## config.mk

```make
export PLATFORM = ihp-sg13g2
export DESIGN_NAME = seq_divider
export DESIGN_NICKNAME = d
export VERILOG_FILES = /design/src/rtl/bike_pkg.sv /design/src/rtl/seq_divider.sv
export SDC_FILE = /design/constraint.sdc
export NUM_CORES = 1
export LEC_CHECK = 0
export ABC_AREA = 1
export BUFFER_PORTS_ARGS = -buffer_cell sg13g2_buf_1
export CAP_MARGIN = 40
export CORE_MARGIN = 30
export CORE_UTILIZATION = 38
export DETAILED_ROUTE_END_ITERATION = 12
export GPL_TIMING_DRIVEN = 1
export SETUP_SLACK_MARGIN = 0.3
export SLEW_MARGIN = 20
export SYNTH_ARGS = -nofsm -noshare
export SYNTH_HDL_FRONTEND = slang
export SYNTH_SLANG_ARGS = --single-unit
```

## constraint.sdc

```tcl
create_clock -name clk -period 3.32 [get_ports clk]
set_input_delay 0.498 -clock clk [delete_from_list [all_inputs] [get_ports clk]]
set_output_delay 0.498 -clock clk [all_outputs]
set_load 0.05 [all_outputs]
```

## src/rtl/bike_pkg.sv

```systemverilog
// Shared definitions for the bike trip-statistics datapath.
// Holds the divider geometry and the divider FSM state encoding.
package bike_pkg;

  localparam int DIV_WIDTH_IN = 26;
  localparam int DIV_WIDTH_Q  = 16;

  typedef enum logic [1:0] {
    S_IDLE = 2'd0,
    S_CALC = 2'd1,
    S_DONE = 2'd2
  } div_state_t;

endpackage

```

## src/rtl/seq_divider.sv

```systemverilog
// Shared sequential unsigned divider (radix-2 restoring).
// One quotient bit per enabled clock; the 16-bit result saturates and is
// held together with its overflow/div_zero flags until the next completion.
module seq_divider
  import bike_pkg::*;
#(
  parameter int WIDTH_IN = DIV_WIDTH_IN,
  parameter int WIDTH_Q  = DIV_WIDTH_Q
) (
  input  logic                clk,
  input  logic                rst,
  input  logic                en,
  input  logic                start,
  input  logic [WIDTH_IN-1:0] dividend,
  input  logic [WIDTH_IN-1:0] divisor,
  output logic                busy,
  output logic                ready,
  output logic [WIDTH_Q-1:0]  result,
  output logic                overflow,
  output logic                div_zero
);

  localparam int              CNT_W    = $clog2(WIDTH_IN);
  localparam logic [CNT_W-1:0] CNT_LAST = CNT_W'(WIDTH_IN - 1);

  // Clamp a full-width quotient into the result width.
  function automatic logic [WIDTH_Q-1:0] sat_quot(input logic [WIDTH_IN-1:0] q);
    if (|q[WIDTH_IN-1:WIDTH_Q]) begin
      return '1;
    end
    return q[WIDTH_Q-1:0];
  endfunction

  // True when the full quotient does not fit in the result width.
  function automatic logic quot_ovf(input logic [WIDTH_IN-1:0] q);
    return |q[WIDTH_IN-1:WIDTH_Q];
  endfunction

  div_state_t          r_state;
  div_state_t          w_state_nx;
  logic                w_accept;
  logic                w_last;
  logic                w_busy;
  logic                w_ready;

  logic [CNT_W-1:0]    r_cnt;
  logic [WIDTH_IN-1:0] r_q;
  logic [WIDTH_IN-1:0] r_dreg;
  logic [WIDTH_IN:0]   r_rem;

  logic [WIDTH_Q-1:0]  r_result;
  logic                r_overflow;
  logic                r_div_zero;

  logic [WIDTH_IN:0]   w_rem_sh;
  logic                w_ge;
  logic [WIDTH_IN:0]   w_rem_nx;
  logic [WIDTH_IN-1:0] w_q_nx;

  // One restoring step: shift in the next dividend bit, trial-subtract.
  // The remainder's top bit is folded into the compare so an out-of-range
  // remainder can never skip its subtraction.
  assign w_rem_sh = {r_rem[WIDTH_IN-1:0], r_q[WIDTH_IN-1]};
  assign w_ge     = r_rem[WIDTH_IN] | (w_rem_sh >= {1'b0, r_dreg});
  assign w_rem_nx = w_ge ? (w_rem_sh - {1'b0, r_dreg}) : w_rem_sh;
  assign w_q_nx   = {r_q[WIDTH_IN-2:0], w_ge};

  // State register; en=0 freezes the FSM wherever it is.
  always_ff @(posedge clk or negedge rst) begin
    if (!rst) begin
      r_state <= S_IDLE;
    end else if (en) begin
      r_state <= w_state_nx;
    end
  end

  // Next-state decode plus the busy/ready strobes.
  always_comb begin
    w_state_nx = r_state;
    w_accept   = 1'b0;
    w_last     = 1'b0;
    w_busy     = 1'b0;
    w_ready    = 1'b0;
    case (r_state)
      S_IDLE: begin
        if (start) begin
          w_state_nx = S_CALC;
          w_accept   = 1'b1;
        end
      end
      S_CALC: begin
        w_busy = 1'b1;
        if (r_cnt == CNT_LAST) begin
          w_state_nx = S_DONE;
          w_last     = 1'b1;
        end
      end
      S_DONE: begin
        w_ready    = 1'b1;
        w_state_nx = S_IDLE;
      end
      default: w_state_nx = S_IDLE;
    endcase
  end

  // Iteration counter, cleared on each accepted start.
  always_ff @(posedge clk or negedge rst) begin
    if (!rst) begin
      r_cnt <= '0;
    end else if (en) begin
      if (w_accept) begin
        r_cnt <= '0;
      end else if (r_state == S_CALC) begin
        r_cnt <= r_cnt + CNT_W'(1);
      end
    end
  end

  // Operand latch and quotient/remainder shift registers.
  always_ff @(posedge clk) begin
    if (en) begin
      if (w_accept) begin
        r_q    <= dividend;
        r_dreg <= divisor;
        r_rem  <= '0;
      end else if (r_state == S_CALC) begin
        r_q   <= w_q_nx;
        r_rem <= w_rem_nx;
      end
    end
  end

  // Capture the saturated result and flags as the last step completes.
  always_ff @(posedge clk or negedge rst) begin
    if (!rst) begin
      r_result   <= '0;
      r_overflow <= 1'b0;
      r_div_zero <= 1'b0;
    end else if (en && w_last) begin
      r_result   <= sat_quot(w_q_nx);
      r_overflow <= quot_ovf(w_q_nx);
      r_div_zero <= (r_dreg == '0);
    end
  end

  assign busy     = w_busy;
  assign ready    = w_ready;
  assign result   = r_result;
  assign overflow = r_overflow;
  assign div_zero = r_div_zero;

endmodule

```

==> results of run 1 <==
final timing paths:
check | slack [ns] | end | cells after the start
hold reg to reg | 0.29 | r_q[3]$_DFFE_PP_ | 2
hold / removal | 0.29 | r_q[3]$_DFFE_PP_ | 2
setup reg to reg | 0.76 | r_rem[0]$_SDFFCE_PP0P_ | 29
setup / recovery | 0.76 | r_rem[0]$_SDFFCE_PP0P_ | 29
min in group asynchronous | 0.44 | result[13]$_DFFE_PN0P_ | 1
max in group asynchronous | 2.23 | r_cnt[2]$_DFFE_PN0P_ | 4
cell usage in the layout, fill, tap and decap left out, types with 3 or more instances in the layout:
cell | Yosys | routed
tiehi | 1 | 79
nand2_2 | 30 | 30
a22oi_1 | 20 | 20
o21ai_1 | 96 | 96
buf_16 | 2 | 16
xor2_1 | 3 | 3
dfrbpq_1 | 104 | 104
nor2_1 | 48 | 48
nand2_1 | 144 | 144
nand4_1 | 5 | 5
a21oi_1 | 47 | 47
nand2b_1 | 25 | 25
inv_4 | 3 | 3
nor2b_1 | 10 | 10
inv_1 | 98 | 106
nand3_1 | 23 | 23
xnor2_1 | 20 | 20
mux2_1 | 12 | 12
nor4_1 | 9 | 9
buf_1 | 22 | 124
sequential cells by signal, summed over array words and instances (netlist names):
name,flops
overflow,1
r_q,26
div_zero,1
r_state,2
r_dreg,26
r_cnt,5
r_rem,27
result,16
metrics by stage:
step                      total power, mW  hold slack (ns)  cell area (um2)  util [%]  worst slack [ns]
after floorplan                      4.11            0.268            11400         -              1.28
after global placement               4.30            0.277            11800      42.2             0.860
after detailed placement             4.32            0.281            11800      42.2             0.758
after CTS                            5.46            0.290            12600      45.0             0.741
after global routing                 5.77            0.304            12600      45.0             0.503
final                                5.41            0.285            12600      45.0             0.756
layer usage:
metal	vias to the layer above	track usage [%]	routed length, um
Metal1	2786	-	-
Metal2	2139	12.5	10300
Metal3	67	8.65	8950
Metal5	-	0	0
Metal4	0	0.152	486
power by group through the flow:
stage / Clock (mW) / Sequential [mW] / Combinational, mW
finish: 1.11 / 2.52 / 1.78
global placement: 0 / 2.54 / 1.76
floorplan: 0 / 2.49 / 1.61
global route: 1.18 / 2.57 / 2.02
detailed placement: 0 / 2.54 / 1.78
CTS: 1.13 / 2.53 / 1.79
worst max-delay path: cells and delay by family (launching register included):
kind	cells	cell delay (ns)
buffers and inverters	3	0.44
and+or+nand+nor	25	1.69
DFF	1	0.22
AOI/OAI and AO/OA	1	0.08
kinds of logic after synthesis:
logic type	Yosys count
muxes	14
other	1
xor gates and xnor gates	23
AOI/OAI and AO/OA	167
buffers and inverters	137
and+or+nand+nor	300
DFF	104
cell type report:
type                            count  area [um2]
Clock buffer                       17         749
Multi-Input combinational cell    504        4620
Sequential cell                   104        5090
Fill cell                        1750       15400
Tie cell                           79         573
Timing Repair Buffer              124         900
Inverter                          103         591
Clock inverter                      8        43.5
==> flow_summary.json, run 1 <==
{
  "hold_class": "flip-flop to flip-flop",
  "avgViaCountPerCell": 5.32,
  "cpMostUsedCell": "nand2_2",
  "slew_headroom_pct": 88.8,
  "power_density_mw_per_mm2": 430,
  "htreeDepth": 4,
  "grt_first_pass_wirelength_um": 31500,
  "netlist_top_cells_count": "144 x nand2_1, 104 x dfrbpq_1, 98 x inv_1, 96 x o21ai_1, 48 x nor2_1",
  "setup-tns-final_ns": 0,
  "skew_ns": 0.00596,
  "place.gp.congestion": 0.518,
  "place.port_buffers": 75,
  "core_region_area_mm2": 0.0279,
  "p_sw_mw": 1.69,
  "finalCriticalPeriod_ns": 2.56,
  "dp_hpwl_um": 16100,
  "drc": 0,
  "grt.overflow.total": 0,
  "internal_power_mw": 3.71,
  "seq_area_frac_synth_pct": 47.2,
  "cp_data_required_time_ns": 3.50,
  "worstPathArrival_ns": 2.74,
  "cts.reportedPaths.clkPinSlew_ns": 0.03,
  "syn_inst": 746,
  "postCtsSetupRepairBufs": 0,
  "place_inst": 914,
  "antenna_found_initial": 0,
  "yosysTopAreaCellShare_pct": 47.2,
  "yosys-top-cells-area": "dfrbpq_1 47%, nand2_1 9.7%, o21ai_1 8.1%",
  "die_w_um": 229,
  "grt_pass1_vias": 5203,
  "grt_max_degree": 17,
  "startpoint": "r_q[25]$_DFFE_PP_",
  "fanout_violations": 1,
  "combinationalPowerShare_pct": 32.9,
  "cts_root_buf": "buf_8",
  "io_pins": 76,
  "ir_drop_mv": 21.9,
  "nets": 989,
  "critPathMaxFanout": 6,
  "failed_checks": "max-fanout violations",
  "drive_gt1_share_pct": 6.07,
  "antennaDiodeCount": 0,
  "cp_slowest_cell": "dfrbpq_1",
  "synth_comb_area_leader": "simple AND/OR/NAND/NOR gates",
  "clockBufferDepth": 2,
  "reg2reg_from": "r_q[25]$_DFFE_PP_",
  "synth.most_common_cell": "nand2_1",
  "cts_resized": 0,
  "setup_viol": 0,
  "rsz0062_at_grt": "false",
  "startpoint_type": "flip-flop",
  "grt_use_total_pct": 5.21,
  "yosysUniqueCellTypes": 31,
  "crit_type": "flip-flop to flip-flop",
  "ys_ff_latch": 104,
  "critical_path.max_stage_delay_ns": 0.22,
  "synthSimpleGateAreaFrac_pct": 22.8,
  "muxShareOfSynthArea_pct": 2.39,
  "min_from": "r_q[3]$_DFFE_PP_",
  "fin_crit_sh_pct": 77.2,
  "area_delta_synth_final_pct": 16.4,
  "dr.pass1.iters": 4,
  "avgSynthCellArea_um2": 14.5,
  "cts_hold_buf": 0,
  "wire_per_inst_um": 21.1,
  "worst_slew_pin_slew_ns": 0.281,
  "instances_no_fill": 939,
  "finalMaxSlewViolations": 0,
  "num_vias": 4992,
  "leakage_nw": 1010,
  "synth-warning-count": 1,
  "numCtsBuffers": 17,
  "nWellTaps": 0,
  "start_util_pct": 38.7,
  "seqPwrFrac_pct": 46.6,
  "clkSinkCount": 104,
  "swShare_pct": 31.3,
  "clk_latency_ns": 0.30,
  "p_clk_share_pct": 20.4,
  "drv_cap": 0,
  "ant_nets": 0,
  "yosysTopAreaCell": "dfrbpq_1",
  "synthXorXnorAreaFrac_pct": 3.09,
  "placementRows": 44,
  "status": "finished, violations left",
  "synth_top_flop_cell": "dfrbpq_1",
  "fmax_mhz": 390,
  "routed_wl_um": 19800,
  "die_area_mm2": 0.0523,
  "drt_iter0_markers": 172,
  "syn_area_mm2": 0.0108,
  "die_h_um": 229,
  "synth_compound_area_share_pct": 14.5,
  "cts_tree": "built",
  "endpoint_kind": "flip-flop",
  "final_hold_viol_count": 0
}
Power figures use the tool's default switching activity.
==> run 2: changes to the inputs <==
- ABC_AREA: 1 -> 0
- clock period: 3.32 -> 2.7 ns (I/O delays scaled with it)
==> flow_summary.json, run 2 <==
{
  "setup_viol": 0,
  "internal_power_mw": 5.26,
  "cp_data_required_time_ns": 2.87,
  "wl_metal2_um": 11300,
  "worstPathArrival_ns": 2.39,
  "power_density_mw_per_mm2": 610,
  "rsz0062_at_grt": "false",
  "final_area_mm2": 0.0130,
  "cp.buffers_inverters": 1,
  "place.gp.congestion": 0.538,
  "synth-warning-count": 1,
  "syn_area_mm2": 0.0114,
  "final_common_cell": "buf_1",
  "final_hold_viol_count": 0,
  "wl_metal4_um": 595,
  "finalCriticalPeriod_ns": 2.22,
  "clockBufferDepth": 2,
  "fin_crit_sh_pct": 82.2,
  "final_cell_mix": "123 x buf_1, 104 x dfrbpq_1, 81 x nand2_1, 79 x tiehi, 78 x o21ai_1",
  "skew_ns": 0.00409,
  "cts_tree": "built",
  "p_clk_share_pct": 17.2,
  "largest_reg_flops": 27,
  "finalMaxSlewViolations": 0,
  "antennaDiodeCount": 0,
  "crit_chain": "nand2b_1 -> and4_1 -> nand4_1 -> nand4_1 -> nand3b_1 -> nand4_1 -> nand4_1 -> nand2_2 -> buf_1 -> nand3_1 -> xnor2_1 -> o21ai_1",
  "critical_path.max_stage_delay_ns": 0.27,
  "combinationalPowerShare_pct": 39.2,
  "die_w_um": 233,
  "critPathMaxFanout": 8,
  "slew_headroom_pct": 80.4,
  "place.port_buffers": 75,
  "regMostFlops": "r_rem",
  "startpoint_type": "flip-flop",
  "area_delta_synth_final_pct": 14.9,
  "grt_use_total_pct": 5.59,
  "hold_class": "input port to flip-flop",
  "io_pins": 76,
  "fill_cells": 1814,
  "drt_iter0_markers": 258,
  "crit_type": "flip-flop to flip-flop",
  "wire_per_inst_um": 24.5,
  "drc": 0,
  "worst_slew_pin_slew_ns": 0.491,
  "reg_top3": "r_rem (27), r_dreg (26), r_q (26)",
  "avgSynthCellArea_um2": 15.2,
  "syn_inst": 747,
  "endpoint_kind": "flip-flop",
  "synth.most_common_cell": "dfrbpq_1",
  "dp_hpwl_um": 17900,
  "synth_top_flop_cell": "dfrbpq_1",
  "crit_family": "simple AND/OR/NAND/NOR gates",
  "grt_max_degree": 17,
  "start_util_pct": 38.7,
  "core_region_area_mm2": 0.0293,
  "place_worst_setup_slack_ns": 0.436,
  "leakage_nw": 1070,
  "netlist_top_cells_count": "104 x dfrbpq_1, 81 x nand2_1, 78 x o21ai_1, 63 x nor2_1, 59 x a21oi_1",
  "die_h_um": 233,
  "swShare_pct": 33.8,
  "dr.pass1.iters": 5,
  "yosysUniqueCellTypes": 36,
  "grt_first_pass_wirelength_um": 35000,
  "place_area_mm2": 0.0122,
  "nWellTaps": 0,
  "num_vias": 5288,
  "die_area_mm2": 0.0542,
  "yosysTopAreaCell": "dfrbpq_1",
  "cts_hold_buf": 0,
  "grt_pass1_vias": 5393,
  "fanout_violations": 1,
  "numCtsBuffers": 17,
  "failed_checks": "max-fanout violations",
  "yosys-top-cells-area": "dfrbpq_1 45%, o21ai_1 6.2%, nand2_1 5.2%",
  "antenna_found_initial": 0,
  "cp_slowest_cell": "dfrbpq_1",
  "p_sw_mw": 2.69,
  "setup-tns-final_ns": 0,
  "ir_drop_mv": 15.5,
  "drv_cap": 0,
  "yosysTopAreaCellShare_pct": 44.9,
  "drive_gt1_share_pct": 3.47,
  "htreeDepth": 4,
  "placementRows": 45,
  "setup_slack_ns": 0.480,
  "status": "finished, violations left",
  "nets": 973,
  "clkSinkCount": 104,
  "routed_wl_um": 22600,
  "clk_latency_ns": 0.30,
  "fmax_mhz": 450,
  "grt.overflow.total": 0,
  "seqPwrFrac_pct": 43.7,
  "seq_area_frac_synth_pct": 44.9,
  "wl_metal3_um": 10700,
  "cts_root_buf": "buf_8",
  "cpMostUsedCell": "nand4_1",
  "ant_nets": 0,
  "avgViaCountPerCell": 5.73,
  "cts.reportedPaths.clkPinSlew_ns": 0.03,
  "ys_ff_latch": 104
}
[run 2: cell types whose count changed after synthesis, moves of 11 or more]
cell / previous run / this run
nor2b_1: 10 / 34
a21oi_1: 47 / 59
nand2_1: 144 / 81
nor2_1: 48 / 63
xor2_1: 3 / 25
nand2_2: 30 / 2
buf_1: 22 / 33
nor3_1: 2 / 16
a22oi_1: 20 / 5
inv_1: 98 / 40
o21ai_1: 96 / 78
[run 2: per-layer routing]
layer / part of all wire (%) / track usage, % / up-vias
Metal5: 0 / 0 / -
Metal4: 2.6 / 0 / 0
Metal1: - / - / 2868
Metal3: 47 / 9.54 / 97
Metal2: 50 / 13.2 / 2323
[run 2: cells by family after synthesis]
group	synth area share [%]
xor+xnor	6.39
other cells	0.0639
compound gates	13.8
simple gates	24.1
flops	44.9
buf+inv	7.03
mux	3.69
[run 2: worst register-to-register path, delay by kind of cell, from the launching register on]
family	cells	stage delay (ns)
AO/OA/AOI/OAI	1	0.08
XOR/XNOR	1	0.12
buffers and inverters	1	0.20
flip-flops	1	0.27
AND/OR/NAND/NOR	9	1.44
[run 2: worst paths after layout]
check	start	end	slack, ns	cells past startpoint
worst max-delay path	r_rem[13]$_SDFFCE_PP0P_	r_rem[17]$_SDFFCE_PP0P_	0.48	12
worst min-delay path	divisor[22]	r_dreg[22]$_DFFE_PP_	0.26	3
worst max register to register	r_rem[13]$_SDFFCE_PP0P_	r_rem[17]$_SDFFCE_PP0P_	0.48	12
worst min register to register	r_q[7]$_DFFE_PP_	r_q[7]$_DFFE_PP_	0.28	2
max in group asynchronous	rst	r_cnt[3]$_DFFE_PN0P_	1.83	3
min in group asynchronous	rst	overflow$_DFFE_PN0P_	0.40	1
[run 2: per-stage QoR]
step                util [%]  cells  hold WS [ns]  power [mW]
finish                  44.5    923         0.259        7.95
global route            44.5    923         0.238        8.47
CTS                     44.5    923         0.240        7.99
detailed placement      41.8    898         0.277        6.59
global placement        41.8    898         0.273        6.54
floorplan                  -    825         0.262        6.06
[run 2: power groups by stage]
stage | logic (mW) | clock network [mW] | registers, mW
final | 3.12 | 1.36 | 3.47
after global routing | 3.46 | 1.45 | 3.56
after CTS | 3.12 | 1.40 | 3.48
after detailed placement | 3.10 | 0 | 3.50
after global placement | 3.05 | 0 | 3.49
after floorplan | 2.68 | 0 | 3.39
[run 2: layout make-up]
| class | count | area (um2) | share of cell area (%) |
|---|---|---|---|
| Clock inverter | 8 | 43.5 | 0.334 |
| Tie cell | 79 | 573 | 4.40 |
| Multi-Input combinational cell | 550 | 5450 | 41.8 |
| Inverter | 40 | 218 | 1.67 |
| Clock buffer | 17 | 749 | 5.75 |
| Timing Repair Buffer | 125 | 911 | 6.98 |
| Sequential cell | 104 | 5090 | 39.1 |
[run 2: what timing repair did]
item | CTS | global route
endpoints found under the setup margin | 0 | 16
setup buffers | 0 | 0
resized for setup | 0 | 2
==> run 3: changes to the inputs <==
- clock period: 2.7 -> 2.2 ns (I/O delays scaled with it)
==> flow_summary.json, run 3 (same netlist as run 2, synthesis figures left out) <==
{
  "wire_per_inst_um": 23.2,
  "nets": 1040,
  "drt_iter0_markers": 229,
  "ir_drop_mv": 11.6,
  "drc": 0,
  "cts_root_buf": "buf_8",
  "reg_top3": "r_rem (27), r_dreg (26), r_q (26)",
  "power_density_mw_per_mm2": 768,
  "core_region_area_mm2": 0.0293,
  "cp_slowest_cell": "dfrbpq_1",
  "rsz0062_at_grt": "true",
  "area_delta_synth_final_pct": 22.2,
  "numCtsBuffers": 17,
  "nWellTaps": 0,
  "antennaDiodeCount": 0,
  "avgViaCountPerCell": 5.55,
  "die_w_um": 233,
  "critPathMaxFanout": 5,
  "die_h_um": 233,
  "clockBufferDepth": 2,
  "grt_pass1_vias": 5599,
  "placementRows": 45,
  "crit_chain": "nand2b_2 -> and2_1 -> nand4_1 -> nand4_1 -> nand3b_1 -> nand4_1 -> nand4_1 -> nand2_2 -> buf_8 -> buf_8 -> nand3_1 -> xor2_1 -> o21ai_1",
  "critical_path.max_stage_delay_ns": 0.23,
  "place_inst": 908,
  "fmax_mhz": 508,
  "largest_reg_flops": 27,
  "clk_latency_ns": 0.30,
  "place.port_buffers": 75,
  "dp_hpwl_um": 17800,
  "dr.pass1.iters": 4,
  "slew_headroom_pct": 85.9,
  "cp_data_required_time_ns": 2.37,
  "final_area_mm2": 0.0139,
  "final_hold_viol_count": 0,
  "drive_gt1_share_pct": 8.59,
  "place_worst_setup_slack_ns": -0.0266,
  "worstPathArrival_ns": 2.14,
  "endpoint_kind": "flip-flop",
  "leakage_nw": 1030,
  "grt.overflow.total": 0,
  "final_cell_mix": "174 x buf_1, 83 x dfrbpq_1, 81 x nand2_1, 79 x tiehi, 78 x o21ai_1",
  "setup_viol": 0,
  "cts.reportedPaths.clkPinSlew_ns": 0.03,
  "hold_class": "input port to flip-flop",
  "p_total_mw": 10.7,
  "num_vias": 5490,
  "place.gp.congestion": 0.536,
  "failed_checks": "max-fanout violations",
  "reg2reg_from": "r_rem[11]$_SDFFCE_PP0P_",
  "fin_util_pct": 47.3,
  "finalCriticalPeriod_ns": 1.97,
  "io_pins": 76,
  "worst_slew_pin_slew_ns": 0.353,
  "cts_hold_buf": 0,
  "htreeDepth": 4,
  "grt_max_degree": 17,
  "finalMaxSlewViolations": 0,
  "clkSinkCount": 104,
  "cts_tree": "built",
  "grt_use_total_pct": 5.65,
  "grt_first_pass_wirelength_um": 35500,
  "start_util_pct": 38.7,
  "setup-tns-final_ns": 0,
  "ant_nets": 0,
  "status": "finished, violations left",
  "instances_no_fill": 990,
  "place_area_mm2": 0.0123,
  "skew_ns": 0.00502,
  "regMostFlops": "r_rem",
  "fanout_violations": 1,
  "routed_wl_um": 23000,
  "antenna_found_initial": 0,
  "crit_type": "flip-flop to flip-flop",
  "startpoint": "r_rem[11]$_SDFFCE_PP0P_",
  "final_common_cell": "buf_1",
  "die_area_mm2": 0.0542,
  "startpoint_type": "flip-flop",
  "cpMostUsedCell": "nand4_1",
  "fin_crit_sh_pct": 89.5,
  "min_from": "divisor[18]",
  "hold_ws_ns": 0.185,
  "drv_cap": 0,
  "setup_slack_ns": 0.231
}
-- run 3: cell count changes in the layout (fill, tap and decap cells not counted), sizes merged --
cell	before	now
buf	142	209
-- run 3: final timing paths --
path	end	slack [ns]	cells after the start
worst min-delay path	r_dreg[18]$_DFFE_PP_	0.18	3
worst max-delay path	r_rem[7]$_SDFFCE_PP0P_	0.23	13
max in group asynchronous	result[0]$_DFFE_PN0P_	1.39	3
worst max register to register	r_rem[7]$_SDFFCE_PP0P_	0.23	13
min in group asynchronous	result[10]$_DFFE_PN0P_	0.30	1
worst min register to register	r_q[9]$_DFFE_PP_	0.28	2
-- run 3: repair_timing --
action | in CTS | in global routing
resized for setup | 31 | 28
hold endpoints to repair | 0 | 0
pin swaps | 23 | 28
setup buffers | 35 | 22
endpoints found under the setup margin | 29 | 29
-- run 3: worst max-delay path, delay by kind of cell (launching register included) --
family          cells  cell delay [ns]
xor+xnor            1             0.13
flops               1             0.23
compound gates      1             0.09
simple gates        9             1.21
buf+inv             2             0.17
-- run 3: area by class of cell --
class	instances	area, um2
timing repair buffer	192	1610
tie	79	573
multi-input combinational	550	5530
clock inverter	8	43.5
fill	1771	15400
sequential	104	5130
clock buffer	17	749
inverter	40	221
-- run 3: report_power, final --
group          switching, mW  internal (mW)  total (mW)
Combinational           2.46           2.30        4.76
Sequential             0.479           3.73        4.21
Clock                  0.572           1.10        1.67
Total                   3.51           7.14        10.7
-- run 3: routing by layer --
metal,vias up,track usage [%],wire length (um)
Metal1,2998,-,-
Metal2,2397,13.2,11800
Metal3,95,9.72,10600
Metal4,0,0.0640,574
Metal5,-,0,0
